$ cat config.mk
export PLATFORM = asap7
export DESIGN_NAME = ctrl_seq
export DESIGN_NICKNAME = d
export VERILOG_FILES = /design/src/rtl/ctrl_seq.sv
export SDC_FILE = /design/constraint.sdc
export NUM_CORES = 1
export LEC_CHECK = 0
export BUFFER_PORTS_ARGS = -buffer_cell BUFx4_ASAP7_75t_R
export CAP_MARGIN = 10
export CORE_MARGIN = 2
export CORE_UTILIZATION = 45
export CORNER = BC
export DETAILED_ROUTE_END_ITERATION = 7
export HOLD_SLACK_MARGIN = 3.0
export PLACE_DENSITY = 0.73
export SETUP_SLACK_MARGIN = 2.0
export SYNTH_ARGS = -nofsm -noshare
export SYNTH_HDL_FRONTEND = slang
export SYNTH_SLANG_ARGS = --single-unit
$ cat constraint.sdc
# times in ps, capacitances in fF
create_clock -name clk -period 190 [get_ports clk]
set_input_delay 19 -clock clk [delete_from_list [all_inputs] [get_ports clk]]
set_output_delay 19 -clock clk [all_outputs]
set_load 0.5 [all_outputs]
$ cat src/rtl/ctrl_seq.sv
// Multi-cycle instruction sequencer: steps fetch/decode/execute/mem/writeback and
// drives the PC, IR, register-file, ALU, status and data-memory strobes.
module ctrl_seq #(
   parameter int OP_W     = 4,
   parameter int AM_W     = 4,
   parameter int STAT_W   = 4,
   parameter int ALU_OP_W = 2,
   parameter int SKIP_MEM = 0,
   parameter int WAIT_MAX = 8
) (
   input  logic                clk,
   input  logic                rst_f,
   input  logic [OP_W-1:0]     opcode,
   input  logic [AM_W-1:0]     mm,
   input  logic [STAT_W-1:0]   stat,
   input  logic                mem_ack,
   output logic                pc_write,
   output logic                pc_sel,
   output logic                pc_rel,
   output logic                ir_load,
   output logic                rf_we,
   output logic [ALU_OP_W-1:0] alu_op,
   output logic                wb_sel,
   output logic                stat_en,
   output logic                mem_req,
   output logic                mem_we,
   output logic                halted,
   output logic                bus_err,
   output logic [2:0]          state
);

   typedef enum logic [2:0] {
      S_START0    = 3'd0,
      S_START1    = 3'd1,
      S_FETCH     = 3'd2,
      S_DECODE    = 3'd3,
      S_EXECUTE   = 3'd4,
      S_MEM       = 3'd5,
      S_WRITEBACK = 3'd6,
      S_HALT      = 3'd7
   } state_t;

   localparam int CNT_W = (WAIT_MAX > 1) ? $clog2(WAIT_MAX + 1) : 1;

   state_t           cur, nxt;
   logic [CNT_W-1:0] wait_cnt;

   logic is_lod, is_str, is_swp, is_bra, is_brr, is_bne, is_bnr, is_alu, is_hlt;
   logic is_mem, is_imm, cond_hit, taken, timeout;
   logic [ALU_OP_W-1:0] alu_hold;

   assign is_lod = (opcode == OP_W'(1));
   assign is_str = (opcode == OP_W'(2));
   assign is_swp = (opcode == OP_W'(3));
   assign is_bra = (opcode == OP_W'(4));
   assign is_brr = (opcode == OP_W'(5));
   assign is_bne = (opcode == OP_W'(6));
   assign is_bnr = (opcode == OP_W'(7));
   assign is_alu = (opcode == OP_W'(8));
   assign is_hlt = (opcode == OP_W'(15));
   assign is_mem = is_lod | is_str;
   assign is_imm = (mm == AM_W'(8));

   assign cond_hit = |(stat & mm[STAT_W-1:0]);
   assign taken    = ((is_bra | is_brr) & cond_hit) | ((is_bne | is_bnr) & ~cond_hit);

   // Memory handshake: mem_req stays high for the whole MEM stay of a LOD/STR;
   // the transfer completes in the cycle mem_ack is seen high (no ready-side
   // backpressure), and mem_ack is ignored in every other state.
   // The WAIT_MAX-th ackless cycle is the timeout cycle; an ack in it still wins.
   assign timeout = (WAIT_MAX > 0) && !mem_ack && (wait_cnt == CNT_W'(WAIT_MAX - 1));

   always_comb begin
      alu_hold = '0;
      if (is_alu)
         alu_hold = is_imm ? ALU_OP_W'(1) : '0;
      else if (is_mem)
         alu_hold = ALU_OP_W'(2);
      else if (is_swp)
         alu_hold = ALU_OP_W'(3);
   end

   always_ff @(posedge clk or negedge rst_f) begin
      if (!rst_f) begin
         cur      <= S_START0;
         wait_cnt <= '0;
         bus_err  <= 1'b0;
      end else begin
         cur <= nxt;
         if (cur != S_MEM && nxt == S_MEM)
            wait_cnt <= '0;
         else if (cur == S_MEM && !mem_ack)
            wait_cnt <= wait_cnt + 1'b1;
         if (cur == S_MEM && is_mem && timeout)
            bus_err <= 1'b1;
      end
   end

   always_comb begin
      nxt = cur;
      case (cur)
         S_START0:  nxt = S_START1;
         S_START1:  nxt = S_FETCH;
         S_FETCH:   nxt = S_DECODE;
         S_DECODE:  nxt = is_hlt ? S_HALT : S_EXECUTE;
         S_EXECUTE: begin
            if (SKIP_MEM == 0 || is_mem)
               nxt = S_MEM;
            else if (is_alu || is_swp)
               nxt = S_WRITEBACK;
            else
               nxt = S_FETCH;
         end
         S_MEM: begin
            if (!is_mem)
               nxt = S_WRITEBACK;
            else if (mem_ack)
               nxt = (SKIP_MEM != 0 && is_str) ? S_FETCH : S_WRITEBACK;
            else if (timeout)
               nxt = S_HALT;
         end
         S_WRITEBACK: nxt = S_FETCH;
         S_HALT:      nxt = S_HALT;
         default:     nxt = S_START0;
      endcase
   end

   always_comb begin
      pc_write = 1'b0;
      pc_sel   = 1'b0;
      pc_rel   = 1'b0;
      ir_load  = 1'b0;
      rf_we    = 1'b0;
      alu_op   = '0;
      wb_sel   = 1'b0;
      stat_en  = 1'b0;
      mem_req  = 1'b0;
      mem_we   = 1'b0;
      halted   = 1'b0;
      case (cur)
         S_FETCH: begin
            ir_load  = 1'b1;
            pc_write = 1'b1;
         end
         S_EXECUTE: begin
            alu_op  = alu_hold;
            stat_en = is_alu;
            if (taken) begin
               pc_write = 1'b1;
               pc_sel   = 1'b1;
               pc_rel   = is_brr | is_bnr;
            end
         end
         S_MEM: begin
            alu_op  = alu_hold;
            mem_req = is_mem;
            mem_we  = is_str;
         end
         S_WRITEBACK: begin
            alu_op = alu_hold;
            rf_we  = is_alu | is_lod | is_swp;
            wb_sel = is_lod;
         end
         S_HALT:  halted = 1'b1;
         default: ;
      endcase
   end

   assign state = cur;

endmodule

Word-level counts from Yosys, hierarchy flattened
Cells that the tools add are included.

storage, ports and cells
  memories = 0
  word-level logic and storage cells = 70
  latch bits = 0
  memory bits (writable) = 0
  memory bits (read-only) = 0
  output and inout bits = 16
  register bits = 8

cells by class
  multiplexer cells = 24
  magnitude comparators = 0
  div/mod/pow operators = 0
  bitwise gates (word level) = 11
  reductions and logical operators = 11
  $add $sub $neg = 1
  shift operators = 0
  equality and inequality tests = 20
  multipliers = 0

operator list
  kind                                                              count
  3-bit case mux with 7 select lines                                1
  4-bit by 3-bit == test with 1-bit output (second input constant)  5
  3-bit == test (second input constant)                             5
  4-bit == test (second input constant)                             3
  1-bit two-way mux                                                 12
  2-bit two-way mux                                                 5
  3-bit two-way mux                                                 3
  4-bit by 2-bit == test with 1-bit output (second input constant)  2
  4-bit two-way mux                                                 2
  1-bit bitwise OR                                                  7
  3-bit by 2-bit == test with 1-bit output (second input constant)  2
  1-bit logical AND                                                 5
  4-bit by 1-bit adder with 4-bit output (second input constant)    1
  4-bit bitwise AND                                                 1
  4-bit by 1-bit == test with 1-bit output (second input constant)  1
  4-bit OR reduction                                                1
  3-bit by 1-bit == test with 1-bit output (second input constant)  1
  3-bit logical NOT                                                 1
  3-bit inequality test (second input constant)                     1
  3-bit OR reduction                                                1
  1-bit bitwise AND                                                 2
  1-bit case mux with 2 select lines                                1
  2-bit nonzero test                                                1
  2-bit OR reduction                                                1
  2 further kinds                                                   2

Logic depth before layout (Yosys ltp)
Gate-level depths: netlist of the first run.

  depth in word-level cells = 9
  gate-level depth with buffers = 5
  depth with buffers taken out = 4

Least setup slack after synthesis of the first run
Ideal clock, no wire load.

  kind = register -> output
  from = reg cur[2] (netlist: state[2])
  to = out pc_write
  required time = 171.0 ps
  cell stages (with the launch flop) = 5
  buffers on the path = 0
  arrival time = 139.0 ps
  slack = 32.0 ps
  path through = DFFASRHQNx1 INVx6 AND4x1 AND4x2 OR2x2

between the ends
  longest elaborated chain between the ends = 2
  elaborated cells on any way between the ends = 3
  those cells by class = 2 x eq/ne; 1 x mux

RTL lines
  what                                                                       line  source
  from (decl)                                                                45    state_t cur, nxt;
  from (signal assigned)                                                     89    cur <= nxt;
  3-bit == test or 3-bit by 2-bit == test with 1-bit output (tied branches)  140   case (cur)
  1-bit case mux with 2 select lines *                                       140
  to (decl)                                                                  17    output logic pc_write,

Every way passes the cells marked *; elsewhere a longest branch is shown, timed or not.

Final worst setup path of the first run
Ends and elaborated chain as after synthesis.

==> qor.yml, run 1 <==
fin_tns_setup_ps: 0
critPathRequiredTime_ps: 171
grt_max_degree: 10
cts_tree: "done"
synth.area.top_cells: "DFFASRHQNx1, AND3x1, AND4x1"
cts.clk_slew.worst_paths_ps: 12
synth_top_area_share_pct: 29.50
drc_errors: 0
place.gp.congestion: 0.5100
ir_drop_mv: 11.52
synth_top_cell_by_area: "DFFASRHQNx1"
finalHoldViolCount: 0
r2r_slack_ps: 30
die_h_um: 8.779
swShare_pct: 39.25
worst_slew_pin_slew_ps: 44.27
crit_chain: "INVx6, AND4x1, AND4x2, OR2x2, BUFx6f"
syn_inst: 87
io_pins: 31
critPathMaxFanout: 4
slew_headroom_pct: 86.16
post_drt_wl_per_cell_um: 1.544
cp_num_buf_inv: 2
hold_path_class: "primary input to asynchronous set/reset pin"
area_delta_synth_final_pct: 55.32
multi_input_area_um2: 6.342
post-place-ws_ps: 22.99
crit_path_end_kind: "output pin"
setup_violations: 0
syn_area_um2: 10.28
p_per_area_nw_per_um2: 33140
ant_nets: 0
cts.htree.levels: 1
die_w_um: 8.779
cts_buffers: 3
final_nets: 152
seq_area_um2: 3.033
power_leakage_nw: 9.700
rsz0062_at_grt: "true"
core_um2: 21.56
vias: 985
clockBufferDepth: 2
antenna_cells: 0
final_core_util_pct: 74.04
rows: 17
grt_pass1_vias: 921
worst_r2r_endpoint: "wait_cnt[3]"
seq_area_frac_synth_pct: 29.50
clockRootBuffer: "BUFx2"
r2r_cells: 5
dp_hpwl_um: 222
drt_wl_total_um: 261
drive_above_1_share_pct: 45.93
setup_ws_ps: 1.168
port_buffers: 30
grt-ovfl-total: 0
start_kind: "register"
reg2reg_from: "state[1]"
fmax_mhz: 5296
syn_avg_cell_area_um2: 0.1181
via_per_inst: 5.828
switching_power_uw: 207.7
seqPwrFrac_pct: 26.7
start_util_pct: 47.67
path_class: "register to output pin"
cts.sinks: 8
ys_warn_count: 1
p_int_uw: 321.4
hold_slack_ps: 14.44
slowest_stage: "DFFASRHQNx1"
drtIter0Drc: 9
grt.total_usage_pct: 4.042
min_period_over_period_pct: 99.39
dr.pass1.iters: 3
design.die.area_um2: 77.07
fill_cells: 130
yosysUniqueCellTypes: 27
finalClockSkew_ps: 1.730
grt_pass1_wl_um: 405
status: "complete, no violations"
worstPathArrival_ps: 170
drv_cap: 0
power.share.clock_pct: 8.1
final_max_slew_viol_count: 0
clk_latency_ps: 28
comb_power_share_pct: 65.3
ys_seq_elements: 8
min_period_ps: 188.8
critPathMaxStageDelay_ps: 54
critPathTopFamily: "simple AND/OR/NAND/NOR gates"
tightest hold or removal path: cells and delay by family:
| family | cells | cell delay (ps) |
|---|---|---|
| buffers and inverters | 3 | 46 |
registers in the layout, indices dropped and copies added, names as in the netlist:
signal and count:
wait_cnt 4, state 3, bus_err 1
power by group through the flow:
stage	logic [mW]	registers, mW	clock network, mW
2_1_floorplan	0.198	0.136	0
3_3_place_gp	0.283	0.144	0
3_5_place_dp	0.284	0.144	0
4_1_cts	0.313	0.143	0.0431
5_1_grt	0.359	0.143	0.0461
6_report	0.345	0.141	0.0426
cell usage after synthesis:
cell type and count:
OR4x1 5, INVx1 13, OAI21x1 3, AO21x1 4, AO33x2 1, DFFASRHQNx1 8, OR2x2 1, NAND3x1 1
OR3x1 5, AND4x1 6, AND2x4 1, AND3x1 7, NOR2x1 2, TIEHIx1 1, OA21x2 3, BUFx3 1
AND2x2 3, NAND2x1 6, XOR2x1 1, BUFx2 1, AND4x2 1, INVx3 1, BUFx4f 2, OA211x2 3
AOI21x1 4, INVx6 1, AO22x1 2
through the flow:
step	instance area, um2	power (mW)	cells
2_1_floorplan	10.59	0.3338	94
3_3_place_gp	14.59	0.4270	158
5_1_grt	15.97	0.5478	169
3_5_place_dp	14.59	0.4280	158
4_1_cts	15.37	0.4985	166
6_report	15.97	0.5291	169
final cells by class:
class	count	area share (%)
multi-input cells	59	39.73
repair buffers	42	26.76
flip-flops and latches	8	19.00
well taps	34	6.210
inverters	15	4.749
tie cells	8	2.192
clock buffers	3	1.370
layer usage:
layer,vias up,track usage [%],wire (um)
M3,82,8.075,124
M1,392,-,-
M6,0,0,0
M5,0,1.980,26
M7,-,0,0
M2,485,7.805,80
M4,26,1.849,28
worst max-delay path by stage:
stage | to | cells after the start | startpoint
floorplan | pc_write | 4 | state[2]
global placement | pc_write | 5 | state[2]
detailed placement | pc_write | 5 | state[2]
CTS | wb_sel | 5 | state[2]
global route | pc_write | 5 | state[2]
finish | pc_write | 5 | state[2]
logic make-up after synthesis:
kind of cell | Yosys count | share of synthesized area, %
buf+inv | 19 | 11.21
compound gates | 20 | 21.70
other cells | 1 | 0.4255
xor+xnor | 1 | 1.702
simple gates | 38 | 35.46
flops | 8 | 29.50
cell usage in the layout (no fill, tap or decap), types with 4 or more instances in the layout:
cell / synthesis / layout
BUFx4: 0 / 25
AND3x1: 7 / 5
AO21x1: 4 / 4
AND4x1: 6 / 6
BUFx3: 1 / 9
TIEHIx1: 1 / 8
OR3x1: 5 / 5
BUFx2: 1 / 5
AOI21x1: 4 / 4
NAND2x1: 6 / 6
OR4x1: 5 / 5
INVx1: 13 / 13
DFFASRHQNx1: 8 / 8
timing repair:
action                                  CTS  global route
endpoints found under the setup margin    5             8
gates resized for setup                   5             7
setup buffers                             3             3
pin swaps                                 3             4
gates cloned                              0             0
hold endpoints to repair                  8             0
hold buffers                              2             0
No activity file was read; power rests on OpenSTA's default activity.
==> run 2: changes to the inputs <==
HOLD_SLACK_MARGIN = unset   (was 3.0)
RECOVER_POWER = 100   (was unset)
==> qor.yml, run 2 (same netlist as run 1, synthesis figures left out) <==
grt_max_degree: 10  # unchanged
slew_headroom_pct: 86.14  # about the same
final_nets: 152  # unchanged
drv_cap: 0  # unchanged
p_per_area_nw_per_um2: 32840  # -0.91%
critPathRequiredTime_ps: 171  # about the same
vias: 989  # +0.41%
multi_input_area_um2: 6.284  # -0.92%
min_period_over_period_pct: 99.49  # +0.10 points
cts_tree: "done"
finalHoldViolCount: 0  # unchanged
drt_wl_total_um: 264  # +1.1%
port_buffers: 30  # unchanged
m2Wirelength_um: 83  # +3.8%
largest_register_ff_count: 4  # unchanged
path_class: "register to output pin"
routed-wl-m4_um: 28  # unchanged
fill_cells: 133  # +2.3%
grt_pass1_vias: 924  # +0.33%
place.gp.congestion: 0.5100  # unchanged
ir_drop_mv: 11.05  # -4.1%
worst_slew_pin_slew_ps: 44.36  # +0.08585 ps
design_area_um2: 15.86  # -0.64%
drtIter0Drc: 10  # +1
drive_above_1_share_pct: 45.93  # unchanged
drc_errors: 0  # unchanged
hold_path_class: "primary input to asynchronous set/reset pin"
dr.pass1.iters: 3  # unchanged
grt-ovfl-total: 0  # unchanged
grt.total_usage_pct: 4.051  # +0.0091 points
min_period_ps: 189.0  # +0.1964 ps
cp_num_buf_inv: 2  # unchanged
cts_buffers: 3  # unchanged
rows: 17  # unchanged
worstPathArrival_ps: 170  # about the same
clockRootBuffer: "BUFx2"
critPathTopFamily: "simple AND/OR/NAND/NOR gates"
start_util_pct: 47.67  # unchanged
regMostFlops: "wait_cnt"
die_h_um: 8.779  # unchanged
setup_violations: 0  # unchanged
design.die.area_um2: 77.07  # unchanged
slowest_stage: "DFFASRHQNx1"
fin_tns_setup_ps: 0  # unchanged
crit_path_end_kind: "output pin"
dpl_cell_area_um2: 14.59  # unchanged
critPathMaxStageDelay_ps: 54  # about the same
hold_slack_ps: 11.08  # -3.362 ps
status: "complete, no violations"
via_per_inst: 5.852  # +0.41%
critPathMaxFanout: 4  # unchanged
power_leakage_nw: 9.544  # -1.6%
grt_pass1_wl_um: 407  # +0.49%
clockBufferDepth: 2  # unchanged
post_drt_wl_per_cell_um: 1.562  # +1.1%
layout.cells.non_filler: 169  # unchanged
core_um2: 21.56  # unchanged
start_kind: "register"
fmax_mhz: 5290  # -0.10%
finalClockSkew_ps: 1.832  # +0.1027 ps
clk_latency_ps: 28  # about the same
seq_area_um2: 3.033  # unchanged
finalPower_uw: 520.9  # -1.5%
final_common_cell: "BUFx4"
die_w_um: 8.779  # unchanged
cts.clk_slew.worst_paths_ps: 12  # about the same
cts.sinks: 8  # unchanged
ant_nets: 0  # unchanged
wl_m3_um: 125  # +0.81%
cts.htree.levels: 1  # unchanged
crit_chain: "INVx6, AND4x1, AND4x2, OR2x2, BUFx6f"
final_max_slew_viol_count: 0  # unchanged
layout_common_cells: "BUFx4, INVx1, DFFASRHQNx1, TIEHIx1, BUFx2"
dp_hpwl_um: 222  # unchanged
antenna_cells: 0  # unchanged
place_inst: 158  # unchanged
rsz0062_at_grt: "true"
io_pins: 31  # unchanged
area_delta_synth_final_pct: 54.32
## run 2: cell count changes in the layout (fill, tap and decap cells not counted)
cell / previous run / this run
BUFx3: 9 / 6
AND2x4: 2 / 1
BUFx2: 5 / 8
AND2x2: 2 / 3
## run 2: area by class of cell
type                            instances  share of cell area [%]
Multi-Input combinational cell         59                   39.61
Clock buffer                            3                   1.379
Timing Repair Buffer                   42                   26.65
Sequential cell                         8                   19.12
Inverter                               15                   4.779
Tie cell                                8                   2.206
Tap cell                               34                   6.250
## run 2: worst register-to-register path, stage delays in order, from the launching register on
cell and delay, ps:
DFFASRHQNx1 53, BUFx3 22, BUFx2 19, NAND2x1 13
OR4x1 29, NAND2x1 10
## run 2: what timing repair did
item                                    4_1_cts  5_1_grt
pin swaps                                     3        4
hold buffers                                  1        1
hold endpoints to repair                      8        1
setup buffers                                 3        3
resized for setup                             5        7
gates cloned                                  0        0
endpoints found under the setup margin        5        8
## run 2: metrics by stage
step / worst slack (ps) / util (%)
6_report: 0.9717 / 73.56
5_1_grt: -2.786 / 73.56
4_1_cts: -1.510 / 70.93
3_5_place_dp: 22.99 / 67.68
3_3_place_gp: 24.37 / 67.68
2_1_floorplan: 31.96 / -
## run 2: path summary, 6_finish.rpt
check                               from     endpoint  slack (ps)  depth (start not counted)
worst max-delay path            state[2]     pc_write           1                          5
worst min-delay path               rst_f  wait_cnt[2]          11                          3
worst max register to register  state[1]  wait_cnt[3]          28                          5
worst min register to register   bus_err      bus_err          38                          1
max in group asynchronous          rst_f     state[0]         166                          3
min in group clk                 mem_ack  wait_cnt[0]          21                          3
## run 2: report_power, final
group	switching [mW]	leakage, nW	internal (mW)	total [mW]
Clock	0.0218	0.130	0.0211	0.0429
Sequential	0.0395	0.959	0.101	0.141
Combinational	0.145	8.46	0.192	0.337
Total	0.206	9.54	0.315	0.521
## run 2: per-layer routing
metal	GRT usage, %	part of all wire (%)	up-vias
M5	1.980	9.8	0
M3	8.075	47	86
M2	7.851	31	485
M6	0	0	0
M1	-	-	392
M4	1.849	11	26
M7	0	0	-
==> run 3: changes to the inputs <==
ABC_AREA = 1   (was unset)
BUFFER_PORTS_ARGS = unset   (was -buffer_cell BUFx4_ASAP7_75t_R)
DONT_BUFFER_PORTS = 1   (was unset)
PLACE_DENSITY = 0.63   (was 0.73)
clock period = 170 ps   (was 190 ps; I/O delays follow)
==> qor.yml, run 3 <==
status: "complete, no violations"
synth.area.top_cells: "DFFASRHQNx1, NAND2x1, OAI21x1"
critPathMaxStageDelay_ps: 50  # -4 ps
setup_ws_ps: 8.186  # +7.214 ps
yosysUniqueCellTypes: 26  # -3.7%
crit_top_cell: "AND3x1"
final_max_slew_viol_count: 0  # unchanged
grt_pass1_vias: 877  # -5.1%
grt-ovfl-total: 0  # unchanged
routed-wl-m4_um: 32  # +14%
io_pins: 31  # unchanged
synth_top_area_share_pct: 24.79  # -4.7 points
port_buffers: 0  # -100%
crit_chain: "INVx4, BUFx6f, AND3x1, AND3x1"
core_um2: 24.93  # +16%
area_delta_synth_final_pct: 16.09
largest_register_ff_count: 4  # unchanged
post_drt_wl_per_cell_um: 1.732  # +11%
layout.cells.non_filler: 157  # -7.1%
final_nets: 138  # -9.2%
regMostFlops: "wait_cnt"
hold_path_class: "primary input to register"
dr.pass1.iters: 4  # +1
start_kind: "register"
cts_buffers: 3  # unchanged
grt.total_usage_pct: 3.831  # -0.22 points
syn_inst: 103  # +18%
drt_wl_total_um: 272  # +3.0%
slew_headroom_pct: 83.82  # -2.3 points
ant_nets: 0  # unchanged
antenna_cells: 0  # unchanged
synth.most_common_cell: "NAND2x1"
wl_m3_um: 125  # unchanged
dpl_cell_area_um2: 13.41  # -8.1%
synth_top_cell_by_area: "DFFASRHQNx1"
finalPower_uw: 593.6  # +14%
die_w_um: 9.213  # +4.9%
synthTopCellsByCount: "NAND2x1, INVx1, NOR2x1, OAI21x1, DFFASRHQNx1"
worst_slew_pin_slew_ps: 51.76  # +7.404 ps
final_core_util_pct: 56.96  # -17 points
crit_path_end_kind: "output pin"
design_area_um2: 14.20  # -10%
via_per_inst: 5.898  # +0.79%
syn_avg_cell_area_um2: 0.1188  # +0.52%
clk_latency_ps: 27  # about the same
p_per_area_nw_per_um2: 41800  # +27%
syn_area_um2: 12.23  # +19%
drv_cap: 0  # unchanged
slowest_stage: "DFFASRHQNx1"
m2Wirelength_um: 87  # +4.8%
finalClockSkew_ps: 1.216  # -0.6163 ps
layout_common_cells: "NAND2x1, INVx1, NOR2x1, OAI21x1"
clockRootBuffer: "BUFx2"
clockBufferDepth: 2  # unchanged
cts.clk_slew.worst_paths_ps: 11  # about the same
vias: 926  # -6.4%
start_util_pct: 49.07  # +1.4 points
finalHoldViolCount: 0  # unchanged
power_leakage_nw: 7.355  # -23%
design.die.area_um2: 84.88  # +10%
drtIter0Drc: 26  # +16
grt_pass1_wl_um: 424  # +4.2%
cts.htree.levels: 1  # unchanged
seq_area_frac_synth_pct: 24.79  # -4.7 points
fin_tns_setup_ps: 0  # unchanged
async_flop_share_pct: 100.0  # unchanged
drc_errors: 0  # unchanged
setup_violations: 0  # unchanged
ys_warn_count: 1  # unchanged
rows: 18  # +1
dp_hpwl_um: 233.7  # +5.3%
rsz0062_at_grt: "false"
worstPathArrival_ps: 145  # -25 ps
drive_above_1_share_pct: 24.79  # -21 points
die_h_um: 9.213  # +4.9%
ys_seq_elements: 8  # unchanged
post-place-ws_ps: 12.81  # -10.18 ps
place.gp.congestion: 0.5251  # +3.0%
hold_slack_ps: 2.732  # -8.345 ps
critPathMaxFanout: 6  # +2
place_inst: 146  # -7.6%
fmax_mhz: 6180
synth_ff_type: "DFFASRHQNx1"
min_period_over_period_pct: 95.18
path_class: "register to output pin"
final_common_cell: "NAND2x1"
ir_drop_mv: 11.14  # +0.81%
cts_tree: "done"
critPathRequiredTime_ps: 153  # -18 ps
min_period_ps: 161.8
cts.sinks: 8  # unchanged
grt_max_degree: 9  # -1
## run 3: cell families (layout without fill, tap and decap cells)
group                     count (synthesis)  count (layout)  synth area share [%]
AOI/OAI and AO/OA                        20              20                 18.71
DFF                                       8               8                 24.79
and+or+nand+nor                          53              53                 43.62
xor gates and xnor gates                  1               1                 1.311
buffers and inverters                    20              31                 11.20
other                                     1               8                0.3576
## run 3: layout make-up
| type | count | area [um2] |
|---|---|---|
| timing repair buffer | 11 | 0.9623 |
| multi-input combinational | 74 | 7.655 |
| fill | 150 | 10.73 |
| clock buffer | 3 | 0.2187 |
| tap | 36 | 1.050 |
| tie | 8 | 0.3499 |
| sequential | 8 | 3.033 |
| inverter | 17 | 0.9331 |
## run 3: path summary, 6_finish.rpt
path	slack, ps	cells past startpoint	endpoint	from
max	8	4	wb_sel	state[1]
min	3	3	wait_cnt[0]	mem_ack
max reg2reg	11	6	wait_cnt[1]	state[2]
min reg2reg	38	1	bus_err	bus_err
max in group asynchronous	149	3	state[2]	rst_f
min in group asynchronous	9	3	wait_cnt[1]	rst_f
## run 3: critical path: cells and delay by family (launching register included)
kind	cells	cell delay, ps
buffers and inverters	2	26
and+or+nand+nor	2	39
DFF	1	50
## run 3: routing by layer
layer  GRT usage (%)  share of wire (%)
M7                 0                  0
M6                 0                  0
M5             1.709                9.6
M4             2.719                 12
M3             7.706                 46
M2             6.620                 32
## run 3: timing repair
| item | CTS | global route |
|---|---|---|
| hold endpoints to repair | 8 | 0 |
| pin swaps | 1 | 0 |
| gates cloned | 0 | 0 |
| setup endpoints to repair | 7 | 4 |
| setup buffers | 3 | 2 |
| gates resized for setup | 2 | 2 |
| hold buffers | 3 | 0 |
## run 3: power by group
group / switching, mW / internal [mW]
combinational: 0.233 / 0.163
clock: 0.0236 / 0.0236
sequential: 0.0356 / 0.115
